<file path="src/rtl/mux_scan_nx1_if.sv">
// mux_scan_nx1_if: channel bus between a bank of sources and the scanning mux.
//   in        packed channel data, channel k = in[k*WIDTH +: WIDTH]
//   sel       manual-mode channel index
//   mode      0 = manual, 1 = round-robin scan
//   en        sample request
//   out       registered selected sample
//   out_valid out holds an unconsumed sample
//   out_ready consumer accepts out this cycle
//   cur_ch    channel index of the sample in out
//   scan_wrap one-cycle pulse after a load that wraps the scan index
//   ch_mask   scan inclusion mask (only with MUX_SCAN_MASK_EN defined)
interface mux_scan_nx1_if #(
   parameter int unsigned N_CH  = 4,
   parameter int unsigned WIDTH = 1
);
   localparam int unsigned SEL_W = $clog2(N_CH);

   logic [N_CH*WIDTH-1:0] in;
   logic [SEL_W-1:0]      sel;
   logic                  mode;
   logic                  en;
   logic [WIDTH-1:0]      out;
   logic                  out_valid;
   logic                  out_ready;
   logic [SEL_W-1:0]      cur_ch;
   logic                  scan_wrap;
`ifdef MUX_SCAN_MASK_EN
   logic [N_CH-1:0]       ch_mask;

   modport master (output in, sel, mode, en, out_ready, ch_mask,
                   input  out, out_valid, cur_ch, scan_wrap);
   modport slave  (input  in, sel, mode, en, out_ready, ch_mask,
                   output out, out_valid, cur_ch, scan_wrap);
`else
   modport master (output in, sel, mode, en, out_ready,
                   input  out, out_valid, cur_ch, scan_wrap);
   modport slave  (input  in, sel, mode, en, out_ready,
                   output out, out_valid, cur_ch, scan_wrap);
`endif
endinterface

</file>
<file path="src/rtl/mux_scan_nx1.sv">
// mux_scan_nx1: registered N_CH:1 multiplexer with valid/ready output stage
// and an automatic round-robin scan mode.
//   clk  rising-edge clock
//   rst  asynchronous active-high reset
//   bus  mux_scan_nx1_if.slave (in, sel, mode, en, out_ready -> out,
//        out_valid, cur_ch, scan_wrap)
// Optional feature: define MUX_SCAN_MASK_EN to add bus.ch_mask, which
// restricts the scan to channels whose mask bit is set.
module mux_scan_nx1 #(
   parameter int unsigned N_CH  = 4,
   parameter int unsigned WIDTH = 1,
   parameter int unsigned DWELL = 1
) (
   input  logic           clk,
   input  logic           rst,
   mux_scan_nx1_if.slave  bus
);
   localparam int unsigned SEL_W = $clog2(N_CH);
   localparam int unsigned CNT_W = (DWELL > 1) ? $clog2(DWELL) : 1;

   typedef enum logic {S_MANUAL = 1'b0, S_SCAN = 1'b1} state_t;

   state_t           state, state_next;
   logic [SEL_W-1:0] scan_ch, scan_ch_next;
   logic [CNT_W-1:0] dwell_cnt, dwell_next;
   logic [WIDTH-1:0] out_next;
   logic [SEL_W-1:0] cur_ch_next;
   logic             valid_next, wrap_next;

   logic [N_CH-1:0]  mask_c;
   logic             entering_c, load_c;
   logic [SEL_W-1:0] first_ch_c, eff_ch_c, adv_ch_c, src_ch_c;
   logic [CNT_W-1:0] eff_dwell_c;
   logic             adv_wrap_c;
   logic [WIDTH-1:0] src_word_c;

`ifdef MUX_SCAN_MASK_EN
   assign mask_c = bus.ch_mask;
`else
   assign mask_c = '1;
`endif

   // state register
   always_ff @(posedge clk or posedge rst) begin
      if (rst) state <= S_MANUAL;
      else     state <= state_next;
   end

   // next state follows mode every cycle
   always_comb begin
      state_next = S_MANUAL;
      if (bus.mode) state_next = S_SCAN;
   end

   // lowest included channel: start point when scan is (re)entered
   always_comb begin
      first_ch_c = '0;
      for (int i = int'(N_CH) - 1; i >= 0; i--)
         if (mask_c[i]) first_ch_c = SEL_W'(i);
   end

   // on entry the scan position is treated as already cleared, so the
   // load on the entry edge takes the first channel
   assign entering_c  = (state == S_MANUAL) && bus.mode;
   assign eff_ch_c    = entering_c ? first_ch_c : scan_ch;
   assign eff_dwell_c = entering_c ? '0 : dwell_cnt;

   // next included channel above eff_ch (mod N_CH); descending loop so the
   // nearest candidate wins; wrap flags a pass through index 0
   always_comb begin : adv_search
      int unsigned pos;
      int unsigned idx;
      adv_ch_c   = eff_ch_c;
      adv_wrap_c = 1'b0;
      for (int unsigned k = N_CH; k >= 1; k--) begin
         pos = int'(eff_ch_c) + k;
         idx = (pos >= N_CH) ? pos - N_CH : pos;
         if (mask_c[idx]) begin
            adv_ch_c   = SEL_W'(idx);
            adv_wrap_c = (pos >= N_CH);
         end
      end
   end

   // source is chosen by the live mode so a mode change applies on its own edge
   assign src_ch_c = bus.mode ? eff_ch_c : bus.sel;

   // out-of-range index selects zero
   always_comb begin
      src_word_c = '0;
      for (int unsigned k = 0; k < N_CH; k++)
         if (int'(src_ch_c) == k) src_word_c = bus.in[k*WIDTH +: WIDTH];
   end

   // an empty mask blocks scan loads
   assign load_c = bus.en && (!bus.out_valid || bus.out_ready) &&
                   !(bus.mode && (mask_c == '0));

   // output / datapath next values
   always_comb begin
      out_next     = bus.out;
      cur_ch_next  = bus.cur_ch;
      valid_next   = bus.out_valid;
      wrap_next    = 1'b0;
      scan_ch_next = scan_ch;
      dwell_next   = dwell_cnt;
      if (entering_c) begin
         scan_ch_next = first_ch_c;
         dwell_next   = '0;
      end
      if (load_c) begin
         out_next    = src_word_c;
         cur_ch_next = src_ch_c;
         valid_next  = 1'b1;
         if (bus.mode) begin
            if (eff_dwell_c == CNT_W'(DWELL - 1)) begin
               dwell_next   = '0;
               scan_ch_next = adv_ch_c;
               wrap_next    = adv_wrap_c;
            end else begin
               dwell_next   = eff_dwell_c + CNT_W'(1);
            end
         end
      end else if (bus.out_valid && bus.out_ready) begin
         valid_next = 1'b0;
      end
   end

   // output and scan registers
   always_ff @(posedge clk or posedge rst) begin
      if (rst) begin
         bus.out       <= '0;
         bus.out_valid <= 1'b0;
         bus.cur_ch    <= '0;
         bus.scan_wrap <= 1'b0;
         scan_ch       <= '0;
         dwell_cnt     <= '0;
      end else begin
         bus.out       <= out_next;
         bus.out_valid <= valid_next;
         bus.cur_ch    <= cur_ch_next;
         bus.scan_wrap <= wrap_next;
         scan_ch       <= scan_ch_next;
         dwell_cnt     <= dwell_next;
      end
   end
endmodule

</file>
<file path="src/flat_wrapper.sv">
// flat-port wrapper written by rule: the top's interface ports become plain ports
module mux_scan_nx1_flat 
#(
   parameter int unsigned N_CH  = 4,
   parameter int unsigned WIDTH = 1,
   parameter int unsigned DWELL = 1
)
  (clk, rst, bus_in, bus_sel, bus_mode, bus_en, bus_out_ready, bus_out, bus_out_valid, bus_cur_ch, bus_scan_wrap);
  mux_scan_nx1_if #(.N_CH(N_CH), .WIDTH(WIDTH)) bus_i ();
  input  logic clk;
  input  logic rst;
  input wire logic [$bits(bus_i.in)-1:0] bus_in;
  input wire logic [$bits(bus_i.sel)-1:0] bus_sel;
  input wire logic [$bits(bus_i.mode)-1:0] bus_mode;
  input wire logic [$bits(bus_i.en)-1:0] bus_en;
  input wire logic [$bits(bus_i.out_ready)-1:0] bus_out_ready;
  output wire logic [$bits(bus_i.out)-1:0] bus_out;
  output wire logic [$bits(bus_i.out_valid)-1:0] bus_out_valid;
  output wire logic [$bits(bus_i.cur_ch)-1:0] bus_cur_ch;
  output wire logic [$bits(bus_i.scan_wrap)-1:0] bus_scan_wrap;
  assign bus_i.in = bus_in;
  assign bus_i.sel = bus_sel;
  assign bus_i.mode = bus_mode;
  assign bus_i.en = bus_en;
  assign bus_i.out_ready = bus_out_ready;
  assign bus_out = bus_i.out;
  assign bus_out_valid = bus_i.out_valid;
  assign bus_cur_ch = bus_i.cur_ch;
  assign bus_scan_wrap = bus_i.scan_wrap;
  mux_scan_nx1 #(.N_CH(N_CH), .WIDTH(WIDTH), .DWELL(DWELL)) u_core (.clk(clk), .rst(rst), .bus(bus_i));
endmodule
</file>
<file path="config.mk">
export PLATFORM = ihp-sg13g2
export DESIGN_NAME = mux_scan_nx1_flat
export DESIGN_NICKNAME = d
export VERILOG_FILES = /design/src/rtl/mux_scan_nx1_if.sv /design/src/rtl/mux_scan_nx1.sv /design/src/flat_wrapper.sv
export SDC_FILE = /design/constraint.sdc
export NUM_CORES = 1
export LEC_CHECK = 0
export ABC_AREA = 1
export BUFFER_PORTS_ARGS = -buffer_cell sg13g2_buf_2
export CORE_AREA = 24 24 87 90
export CTS_BUF_LIST = sg13g2_buf_8
export CTS_CLUSTER_SIZE = 6
export DETAILED_ROUTE_END_ITERATION = 8
export DIE_AREA = 0 0 111 114
export GPL_TIMING_DRIVEN = 0
export PLACE_DENSITY = 0.38
export SYNTH_ARGS = -nofsm -noshare
export SYNTH_HDL_FRONTEND = slang
export SYNTH_SLANG_ARGS = --single-unit
export TNS_END_PERCENT = 100
</file>
<file path="constraint.sdc">
create_clock -name clk -period 0.9 [get_ports clk]
set_input_delay 0.09 -clock clk [delete_from_list [all_inputs] [get_ports clk]]
set_output_delay 0.09 -clock clk [all_outputs]
set_load 0.005 [all_outputs]
</file>
==> out/qor.csv, run 1 <==
stage,metric,value,unit
final_layout,most frequent cells in the layout,"buf_2, inv_1, nand2_1",
floorplan,Die W,111,um
final_layout,antenna fix cells,0,
routing,DR vias/cell,4.628,
global_routing,initial antenna violation count,0,
final_layout,Register Area,442.7,um^2
global_routing,residual overflow from global routing,0,
logic_synthesis,simple-gate portion of the synthesized area,21.46,%
logic_synthesis,main combinational cell family by area after synthesis,simple AND/OR/NAND/NOR gates,
clock_tree,hold buffer count at CTS,0,
clock_tree,H-Tree Level Count,1,
final_layout,"commonest non-fill, non-tap cell in the layout",buf_2,
logic_synthesis,post-synthesis xor/xnor area fraction,3.653,%
floorplan,core footprint,3803,um^2
final_layout,net count reported at finish,90,
timing,final setup skew,0.0007107,ns
setup_path,Max stage delay on crit path,0.19,ns
timing,Final Setup Violations,0,
final_layout,share of cells above drive strength 1,30.77,%
timing,max frequency,1210,MHz
floorplan,Vert. Die Dim,114,um
global_routing,vias in the first global route,372,
floorplan,# Taps,0,
final_layout,fillers,271,
floorplan,Ports,16,
setup_path,RR Startpoint,u_core.bus.out_valid,
timing,max-slew violation count,0,
timing,setup ws final,0.07323,ns
clock_tree,maximum clock path buffer count,2,
global_routing,global-route wire length before repair,2354,um
logic_synthesis,Syn Inst Count,51,
routing,# DRC,0,
logic_synthesis,synthesized area,794.7,um^2
setup_path,WS Path Type,reg2reg,
timing,Total Neg Setup Slack,0,ns
final_layout,area occupied by multi-input gates,283.0,um^2
hold_path,hold_sp,bus_mode,
clock_tree,CTS Buf Count,3,
status,status,completed,
logic_synthesis,Yosys cell types,13,
clock_tree,Root Driver,buf_8,
logic_synthesis,#FFs+latches synth,9,
clock_tree,CTS tree,built,
logic_synthesis,register area share after synthesis,55.48,%
timing,final hold viol count,0,
timing,slew at the pin closest to its max-slew limit,0.2271,ns
timing,Final Cycle Share,91.86,%
hold_path,hold endpoint,u_core.state,
floorplan,starting density of the core,20.90,%
logic_synthesis,mux cell area share after synthesis,2.511,%
flow_run,# Max-Cap Violations,0,
routing,Initial DRC Count,14,
power_and_ir_drop,Lkg Pwr,174.3,nW
logic_synthesis,Synth warnings,1,
placed_design,hpwl dp,1227,um
final_layout,synth-to-layout area growth,34.47,%
timing,Period minus WS final,0.8268,ns
setup_path,worst reg2reg path endpoint,u_core.scan_ch[1],
hold_path,Worst Hold Class,in2reg,
power_and_ir_drop,pwr/cell area,1051,nW/um^2
global_routing,Total GRT Usage,1.898,%
hold_path,hold path cells,1,
logic_synthesis,syn avg cell area,15.58,um^2
setup_path,CP Max Fanout,6,
placed_design,post-place setup slack,-0.02382,ns
timing,pins over their fanout limit,0,
placed_design,routability cong.,0.4971,
setup_path,R2R cell count,6,
global_routing,largest net degree at the start of global routing,9,
logic_synthesis,Compound-Gate Fraction of Synth Area,7.991,%
setup_path,startpoint types,flip-flop,
setup_path,Crit. End Element,flip-flop,
placed_design,Buffers on Ports,15,
clock_tree,"Clk Latency, worst-skew pair",0.12,ns
setup_path,slack of the worst reg-to-reg path,0.07,ns
timing,Worst slew margin,90.94,%
power_and_ir_drop,Pwr Total,0.001123,W
routing,WL final,1583,um
setup_path,crit-path cells,"inv_4, o21ai_1, buf_2, nor3_2, nand2_2, xor2_1",
power_and_ir_drop,Peak supply drop,0.01632,V
routing,DR WL/cell,20.29,um
routing,Post-DRT Antenna Nets,0,
routing,Pre-Repair DR Iteration Count,3,
routing,routed via count,361,
logic_synthesis,Syn Nets,62,
setup_path,Worst EP arrival,0.83,ns
clock_tree,clk slew on worst S/H paths,0.02,ns
setup_path,Critical Path RT,0.90,ns
timing,Fin Hold WS,0.09952,ns
setup_path,slowest CP cell,dfrbpq_2,
floorplan,die area,12650,um^2
floorplan,Row Count,16,
clock_tree,# clock sinks,9,
[layout make-up]
class,count,area share (%)
sequential,9,41.43
multi-input combinational,30,26.49
timing repair buffer,23,18.34
clock buffer,3,6.621
inverter,12,6.621
clock inverter,1,0.5093
[where the power goes]
group	total (W)	switching, W	internal, W
sequential	0.000631	0.0000183	0.000613
combinational	0.000136	0.0000655	0.0000702
clock	0.000356	0.000108	0.000248
[synthesized netlist by cell type]
library cell | count | area, um^2
a21oi_1 | 3 | 27.22
dfrbpq_1 | 9 | 440.9
inv_1 | 11 | 59.88
inv_4 | 1 | 10.89
mux2_2 | 1 | 19.96
nand2_1 | 10 | 72.58
nand2_2 | 1 | 10.89
nand2b_1 | 1 | 9.072
nand3_1 | 6 | 54.43
nor2_1 | 1 | 7.258
nor3_2 | 1 | 16.33
o21ai_1 | 4 | 36.29
xor2_1 | 2 | 29.03
[kinds of logic after synthesis]
group,Yosys count
AO/OA/AOI/OAI,7
XOR/XNOR,2
buffers and inverters,12
flip-flops,9
multiplexers,1
AND/OR/NAND/NOR,20
[through the flow]
step	utilization [%]	cell area, um^2	instances
floorplan	-	794.7	51
global placement	24.48	930.8	66
detailed placement	24.67	938.0	67
CTS	27.10	1031	73
global route	28.10	1069	78
finish	28.10	1069	78
[critical path: cells and delay by family, from the launching register on]
| kind | cells | cell delay, ns |
|---|---|---|
| simple gates | 2 | 0.22 |
| flops | 1 | 0.19 |
| buf+inv | 2 | 0.14 |
| xor+xnor | 1 | 0.10 |
| compound gates | 1 | 0.06 |
[flip-flops by register name (all words and copies together), names as in the netlist]
| name | count |
|---|---|
| u_core.bus.scan_wrap | 1 |
| u_core.bus.out_valid | 1 |
| u_core.bus.out | 1 |
| u_core.state | 1 |
| u_core.bus.cur_ch | 2 |
| u_core.scan_ch | 2 |
| u_core.dwell_cnt | 1 |
[worst max path at each step]
stage                               from                   end  slack [ns]  cells past startpoint
floorplan           u_core.bus.out_valid  u_core.bus.cur_ch[0]        0.08                      3
global placement    u_core.bus.out_valid     u_core.scan_ch[1]       -0.04                      5
detailed placement  u_core.bus.out_valid     u_core.scan_ch[1]       -0.02                      5
CTS                 u_core.bus.out_valid     u_core.scan_ch[1]        0.09                      6
global route        u_core.bus.out_valid     u_core.scan_ch[1]      -0.003                      6
finish              u_core.bus.out_valid     u_core.scan_ch[1]        0.07                      6
[routing by layer]
metal | global-route usage (%) | routed length [um] | part of all wire (%) | vias up
Metal4 | 0 | 0 | 0 | 0
Metal5 | 0 | 0 | 0 | -
Metal1 | - | - | - | 221
Metal3 | 3.410 | 747 | 47 | 0
Metal2 | 4.281 | 835 | 53 | 140
[repair_timing]
item | CTS | global route
endpoints found under the setup margin | 3 | 2
cloned | 0 | 0
pin swaps | 1 | 3
gates resized for setup | 0 | 1
setup buffers | 2 | 5
Note: power is estimated with default switching activity, not from simulation.
==> run 2: changes to the inputs <==
Clock period 0.9 ns to 1 ns, I/O delays scaled along.
==> run 2 against run 1 <==
  * Final area down 2.9%
  * Combinational power down 15%
  * Fmax up 1.1%
  * Clock power down 11%
  * First-iteration DRC count down 14%
  * Power down 11%
  * Core utilization down 0.81 points
  * Register-to-register slack better by 0.11 ns
  * Routed wire length down 3.7%
==> out/qor.csv, run 2 (synthesis results as in run 1) <==
stage,metric,value,unit
floorplan,Ports,16,
final_layout,fillers,273,
setup_path,CP Max Fanout,7,
final_layout,share of cells above drive strength 1,31.08,%
final_layout,"commonest non-fill, non-tap cell in the layout",buf_2,
timing,RSZ-0062 raised after global routing,no,
final_layout,Top Registers,"u_core.bus.cur_ch: 2 flops, u_core.scan_ch: 2 flops",
clock_tree,# clock sinks,9,
clock_tree,post_cts resized,0,
global_routing,Total GRT Usage,1.857,%
routing,# DRC,0,
placed_design,hpwl dp,1227,um
global_routing,vias in the first global route,366,
final_layout,"Core Util, Final",27.29,%
final_layout,"Design Area, Final",1038,um^2
timing,Final Setup Violations,0,
timing,pins over their fanout limit,0,
power_and_ir_drop,pwr/cell area,962.6,nW/um^2
placed_design,routability cong.,0.4971,
floorplan,Row Count,16,
clock_tree,CTS tree,built,
routing,Initial DRC Count,12,
floorplan,Die W,111,um
setup_path,Critical Path RT,1.00,ns
timing,slew at the pin closest to its max-slew limit,0.2256,ns
final_layout,most frequent cells in the layout,"buf_2, inv_1, nand2_1",
global_routing,initial antenna violation count,0,
clock_tree,H-Tree Level Count,1,
routing,routed via count,346,
placed_design,Area after DPL,938.0,um^2
clock_tree,CTS Buf Count,3,
timing,Total Neg Setup Slack,0,ns
placed_design,Buffers on Ports,15,
status,status,completed,
clock_tree,maximum clock path buffer count,2,
final_layout,synth-to-layout area growth,30.59,%
placed_design,post-place setup slack,0.07618,ns
timing,Period minus WS final,0.8174,ns
routing,DR WL/cell,20.59,um
global_routing,residual overflow from global routing,0,
routing,routed wl Metal3,754,um
routing,Post-DRT Antenna Nets,0,
floorplan,starting density of the core,20.90,%
power_and_ir_drop,Lkg Pwr,176.2,nW
timing,final hold viol count,0,
setup_path,Max stage delay on crit path,0.19,ns
floorplan,# Taps,0,
final_layout,net count reported at finish,86,
final_layout,antenna fix cells,0,
setup_path,startpoint types,flip-flop,
timing,max-slew violation count,0,
setup_path,Worst EP arrival,0.82,ns
timing,Worst slew margin,91.00,%
routing,wl on Metal2,769,um
flow_run,# Max-Cap Violations,0,
setup_path,Crit. End Element,flip-flop,
setup_path,slowest CP cell,dfrbpq_1,
floorplan,Vert. Die Dim,114,um
global_routing,global-route wire length before repair,2311,um
routing,DR vias/cell,4.676,
routing,Pre-Repair DR Iteration Count,3,
timing,max frequency,1223,MHz
routing,WL final,1524,um
setup_path,WS Path Type,reg2reg,
floorplan,die area,12650,um^2
hold_path,Worst Hold Class,in2reg,
setup_path,crit-path cells,"inv_4, o21ai_1, buf_2, nor3_2, nand2_2, xor2_1",
clock_tree,Root Driver,buf_8,
clock_tree,"Clk Latency, worst-skew pair",0.12,ns
timing,setup ws final,0.1826,ns
timing,final setup skew,0.0003246,ns
routing,routed wl Metal4,0,um
power_and_ir_drop,Peak supply drop,0.009420,V
global_routing,largest net degree at the start of global routing,9,
clock_tree,clk slew on worst S/H paths,0.02,ns
timing,Final Cycle Share,81.74,%
floorplan,core footprint,3803,um^2
==> run 2: stage by stage <==
step / power (W) / cells / hold WS, ns
2_1_floorplan: 0.0006330 / 51 / 0.1322
3_3_place_gp: 0.0006851 / 66 / 0.2428
3_5_place_dp: 0.0006850 / 67 / 0.2405
4_1_cts: 0.001006 / 71 / 0.1092
5_1_grt: 0.001049 / 74 / 0.1126
6_report: 0.0009991 / 74 / 0.1101
==> run 2: worst max-delay path, delay by kind of cell (launching register included) <==
kind / cells / cell delay (ns)
DFF: 1 / 0.19
buffers and inverters: 2 / 0.15
xor gates and xnor gates: 1 / 0.10
AOI/OAI and AO/OA: 1 / 0.06
and+or+nand+nor: 2 / 0.20
==> run 2: final timing paths <==
kind | to | slack [ns] | start | cells after the start
setup / recovery | u_core.scan_ch[1] | 0.18 | u_core.bus.out_valid | 6
hold / removal | u_core.state | 0.11 | bus_mode | 1
setup reg to reg | u_core.scan_ch[1] | 0.18 | u_core.bus.out_valid | 6
hold reg to reg | u_core.bus.out | 0.29 | u_core.bus.out | 2
max in group asynchronous | u_core.state | 0.53 | rst | 3
min in group asynchronous | u_core.bus.out_valid | 0.18 | rst | 2
==> run 2: power breakdown <==
group,switching (W),internal (W)
clock network,0.0000932,0.000223
logic,0.0000569,0.0000589
registers,0.0000164,0.000550
==> run 2: area by class of cell <==
cell class | instances | area [um^2] | share of cell area, %
Clock buffer | 3 | 70.76 | 6.818
Clock inverter | 1 | 5.443 | 0.5245
Timing Repair Buffer | 19 | 166.9 | 16.08
Sequential cell | 9 | 440.9 | 42.48
Multi-Input combinational cell | 30 | 283.0 | 27.27
Inverter | 12 | 70.76 | 6.818
==> run 2: repair_timing <==
item                       in CTS  in global routing
setup buffers                   0                  3
hold buffers                    0                  0
setup endpoints to repair       0                  1
==> run 2: layer usage <==
| metal | share of wire [%] | global-route usage [%] |
|---|---|---|
| Metal2 | 50 | 4.088 |
| Metal5 | 0 | 0 |
| Metal3 | 49 | 3.410 |
| Metal4 | 0 | 0 |
==> run 3: changes to the inputs <==
Settings changed: ABC_AREA 1 to 0, PLACE_DENSITY 0.38 to 0.37.
Clock period 1 ns to 0.8 ns, I/O delays scaled along.
==> run 3 against run 2 <==
  * Final area is 0.87% higher
  * Largest power group unchanged
  * Core utilization increased by 0.24 points
  * Clock power up 27%
  * Die area is the same
  * Global-route usage rose by 0.15 points
  * Hold slack got worse by 0.024 ns
  * Fmax fell by 5.6%
  * The run now ends with setup timing unresolved
  * Clock-buffer cell count unchanged
  * First-iteration DRC count rose by 42%
  * Routed wire length up 7.2%
  * Non-clock buffer count is 5 higher
==> out/qor.csv, run 3 <==
stage,metric,value,unit
global_routing,residual overflow from global routing,0,
timing,setup ws final,-0.06558,ns
setup_path,startpoint types,flip-flop,
global_routing,largest net degree at the start of global routing,9,
routing,# DRC,0,
timing,Total Neg Setup Slack,-0.06558,ns
final_layout,most frequent cells in the layout,"buf_2, inv_1, dfrbpq_1",
setup_path,CP startpoint,u_core.scan_ch[0],
hold_path,Worst Hold Class,in2reg,
global_routing,initial antenna violation count,0,
status,failing checks,setup timing,
timing,max-slew violation count,0,
power_and_ir_drop,sw power,0.0001947,W
routing,routed via count,330,
global_routing,vias in the first global route,322,
timing,slew at the pin closest to its max-slew limit,0.2385,ns
setup_path,slack of the worst reg-to-reg path,-0.07,ns
hold_path,hold path cells,1,
clock_tree,"Clk Latency, worst-skew pair",0.13,ns
setup_path,CP Max Fanout,2,
clock_tree,H-Tree Level Count,1,
final_layout,antenna fix cells,0,
final_layout,"commonest non-fill, non-tap cell in the layout",buf_2,
logic_synthesis,Synth area leaders,"dfrbpq_1, o21ai_1, inv_1",
logic_synthesis,Syn Nets,50,
final_layout,area occupied by multi-input gates,281.2,um^2
routing,routed wl Metal4,0,um
logic_synthesis,#FFs+latches synth,9,
floorplan,Row Count,16,
timing,Final Cycle Share,108.2,%
timing,Worst slew margin,90.49,%
final_layout,synth-to-layout area growth,39.37,%
placed_design,routability cong.,0.4827,
timing,final hold viol count,0,
routing,DR WL/cell,24.39,um
clock_tree,maximum clock path buffer count,2,
final_layout,"Design Area, Final",1047,um^2
setup_path,Critical Path RT,0.81,ns
power_and_ir_drop,Lkg Pwr,174.9,nW
setup_path,Max stage delay on crit path,0.27,ns
setup_path,Crit. End Element,flip-flop,
power_and_ir_drop,Clock power frac,33.2,%
routing,Pre-Repair DR Iteration Count,3,
logic_synthesis,Synth Flop Type,dfrbpq_1,
routing,wl on Metal2,995,um
final_layout,Top Registers,"u_core.bus.cur_ch: 2 flops, u_core.scan_ch: 2 flops",
routing,Initial DRC Count,17,
clock_tree,Root Driver,buf_8,
hold_path,hold_sp,bus_mode,
timing,RSZ-0062 raised after global routing,yes,
routing,routed wl Metal3,639,um
power_and_ir_drop,Int Pwr,0.001022,W
logic_synthesis,top cell type's share of synthesized area,58.70,%
timing,final setup skew,0.001720,ns
logic_synthesis,Syn Inst Count,39,
final_layout,share of cells above drive strength 1,40.30,%
logic_synthesis,register area share after synthesis,58.70,%
timing,pins over their fanout limit,0,
power_and_ir_drop,part of the power in registers,55.7,%
floorplan,starting density of the core,19.75,%
setup_path,WS Path Type,reg2reg,
logic_synthesis,syn avg cell area,19.26,um^2
floorplan,# Taps,0,
timing,Period minus WS final,0.8656,ns
routing,DR vias/cell,4.925,
clock_tree,CTS Buf Count,3,
floorplan,Ports,16,
final_layout,Register Area,444.5,um^2
final_layout,"Cell Count, Final, Fillers Out",67,
placed_design,hpwl dp,1265,um
clock_tree,CTS tree,built,
logic_synthesis,Yosys top cell by area,dfrbpq_1,
logic_synthesis,synthesized area,751.2,um^2
clock_tree,hold buffer count at CTS,0,
power_and_ir_drop,Net Sw Frac,16.00,%
setup_path,slowest CP cell,mux4_1,
setup_path,RR Startpoint,u_core.scan_ch[0],
placed_design,Area after DPL,898.1,um^2
setup_path,R2R cell count,4,
setup_path,crit-path cells,"nand3_1, o21ai_1, mux4_1, mux2_1",
routing,Post-DRT Antenna Nets,0,
clock_tree,# clock sinks,9,
power_and_ir_drop,Comb power frac,11.2,%
logic_synthesis,Synth warnings,1,
floorplan,Die W,111,um
timing,max frequency,1155,MHz
floorplan,core footprint,3803,um^2
flow_run,# Max-Cap Violations,0,
logic_synthesis,Yosys cell types,14,
timing,Final Setup Violations,1,
power_and_ir_drop,pwr/cell area,1162,nW/um^2
logic_synthesis,synth cell count leaders,"dfrbpq_1, inv_1, o21ai_1",
power_and_ir_drop,Pwr Total,0.001217,W
status,status,finished with violations,
placed_design,Buffers on Ports,15,
final_layout,net count reported at finish,79,
floorplan,Vert. Die Dim,114,um
placed_design,Inst Count DP,55,
clock_tree,clk slew on worst S/H paths,0.03,ns
floorplan,die area,12650,um^2
global_routing,global-route wire length before repair,2397,um
global_routing,Total GRT Usage,2.005,%
logic_synthesis,cell with the most instances after synthesis,dfrbpq_1,
power_and_ir_drop,Peak supply drop,0.007171,V
setup_path,Worst EP arrival,0.87,ns
final_layout,fillers,276,
routing,WL final,1634,um
-- run 3: changes by cell type in the layout (fill, tap and decap cells not counted), sizes merged --
cell,delta
or3,+1
nand2,-10
nand4,+2
xor2,-2
nand2b,+1
inv,-5
mux2,+2
mux4,+1
o21ai,+1
buf,+5
nand3,-3
-- run 3: cells by family after synthesis --
kind of cell | share of synthesized area [%]
compound gates | 9.662
buf+inv | 5.072
flops | 58.70
mux | 12.56
simple gates | 14.01
-- run 3: final timing paths --
check / endpoint
max: u_core.bus.out
min: u_core.state
max reg2reg: u_core.bus.out
min reg2reg: u_core.dwell_cnt
max in group asynchronous: u_core.bus.scan_wrap
min in group asynchronous: u_core.state
-- run 3: cell type report --
| type | instances | area share [%] |
|---|---|---|
| inverter | 7 | 3.640 |
| timing repair buffer | 24 | 19.76 |
| clock inverter | 1 | 0.5199 |
| multi-input combinational | 23 | 26.86 |
| sequential | 9 | 42.46 |
| clock buffer | 3 | 6.759 |
-- run 3: repair_timing --
| action | in CTS | in global routing |
|---|---|---|
| resized for setup | 0 | 3 |
| setup buffers | 7 | 2 |
| setup endpoints to repair | 2 | 6 |
| pin swaps | 2 | 2 |
-- run 3: stage by stage --
| stage | hold slack (ns) | utilization, % | setup slack (ns) |
|---|---|---|---|
| floorplan | 0.1121 | - | -0.07551 |
| global placement | 0.2194 | 23.43 | -0.1536 |
| detailed placement | 0.2177 | 23.62 | -0.1480 |
| CTS | 0.08065 | 26.86 | -0.07627 |
| global route | 0.08346 | 27.53 | -0.1090 |
| finish | 0.08575 | 27.53 | -0.06558 |
-- run 3: per-layer routing --
layer   up-vias  GRT usage [%]  part of all wire (%)
Metal1      200              -                     -
Metal2      130          5.399                    61
Metal3        0          2.955                    39
Metal4        0              0                     0
Metal5        -              0                     0
-- run 3: critical path: cells and delay by family, from the launching register on --
family | cells | cell delay [ns]
and+or+nand+nor | 1 | 0.09
AOI/OAI and AO/OA | 1 | 0.10
DFF | 1 | 0.18
muxes | 2 | 0.38
-- run 3: power groups by stage --
stage          registers, W  clock network [W]  logic (W)
4_1_cts            0.000678           0.000415   0.000131
3_3_place_gp       0.000686                  0   0.000115
5_1_grt            0.000682           0.000438   0.000151
3_5_place_dp       0.000688                  0   0.000115
6_report           0.000677           0.000404   0.000136
2_1_floorplan      0.000683                  0  0.0000605
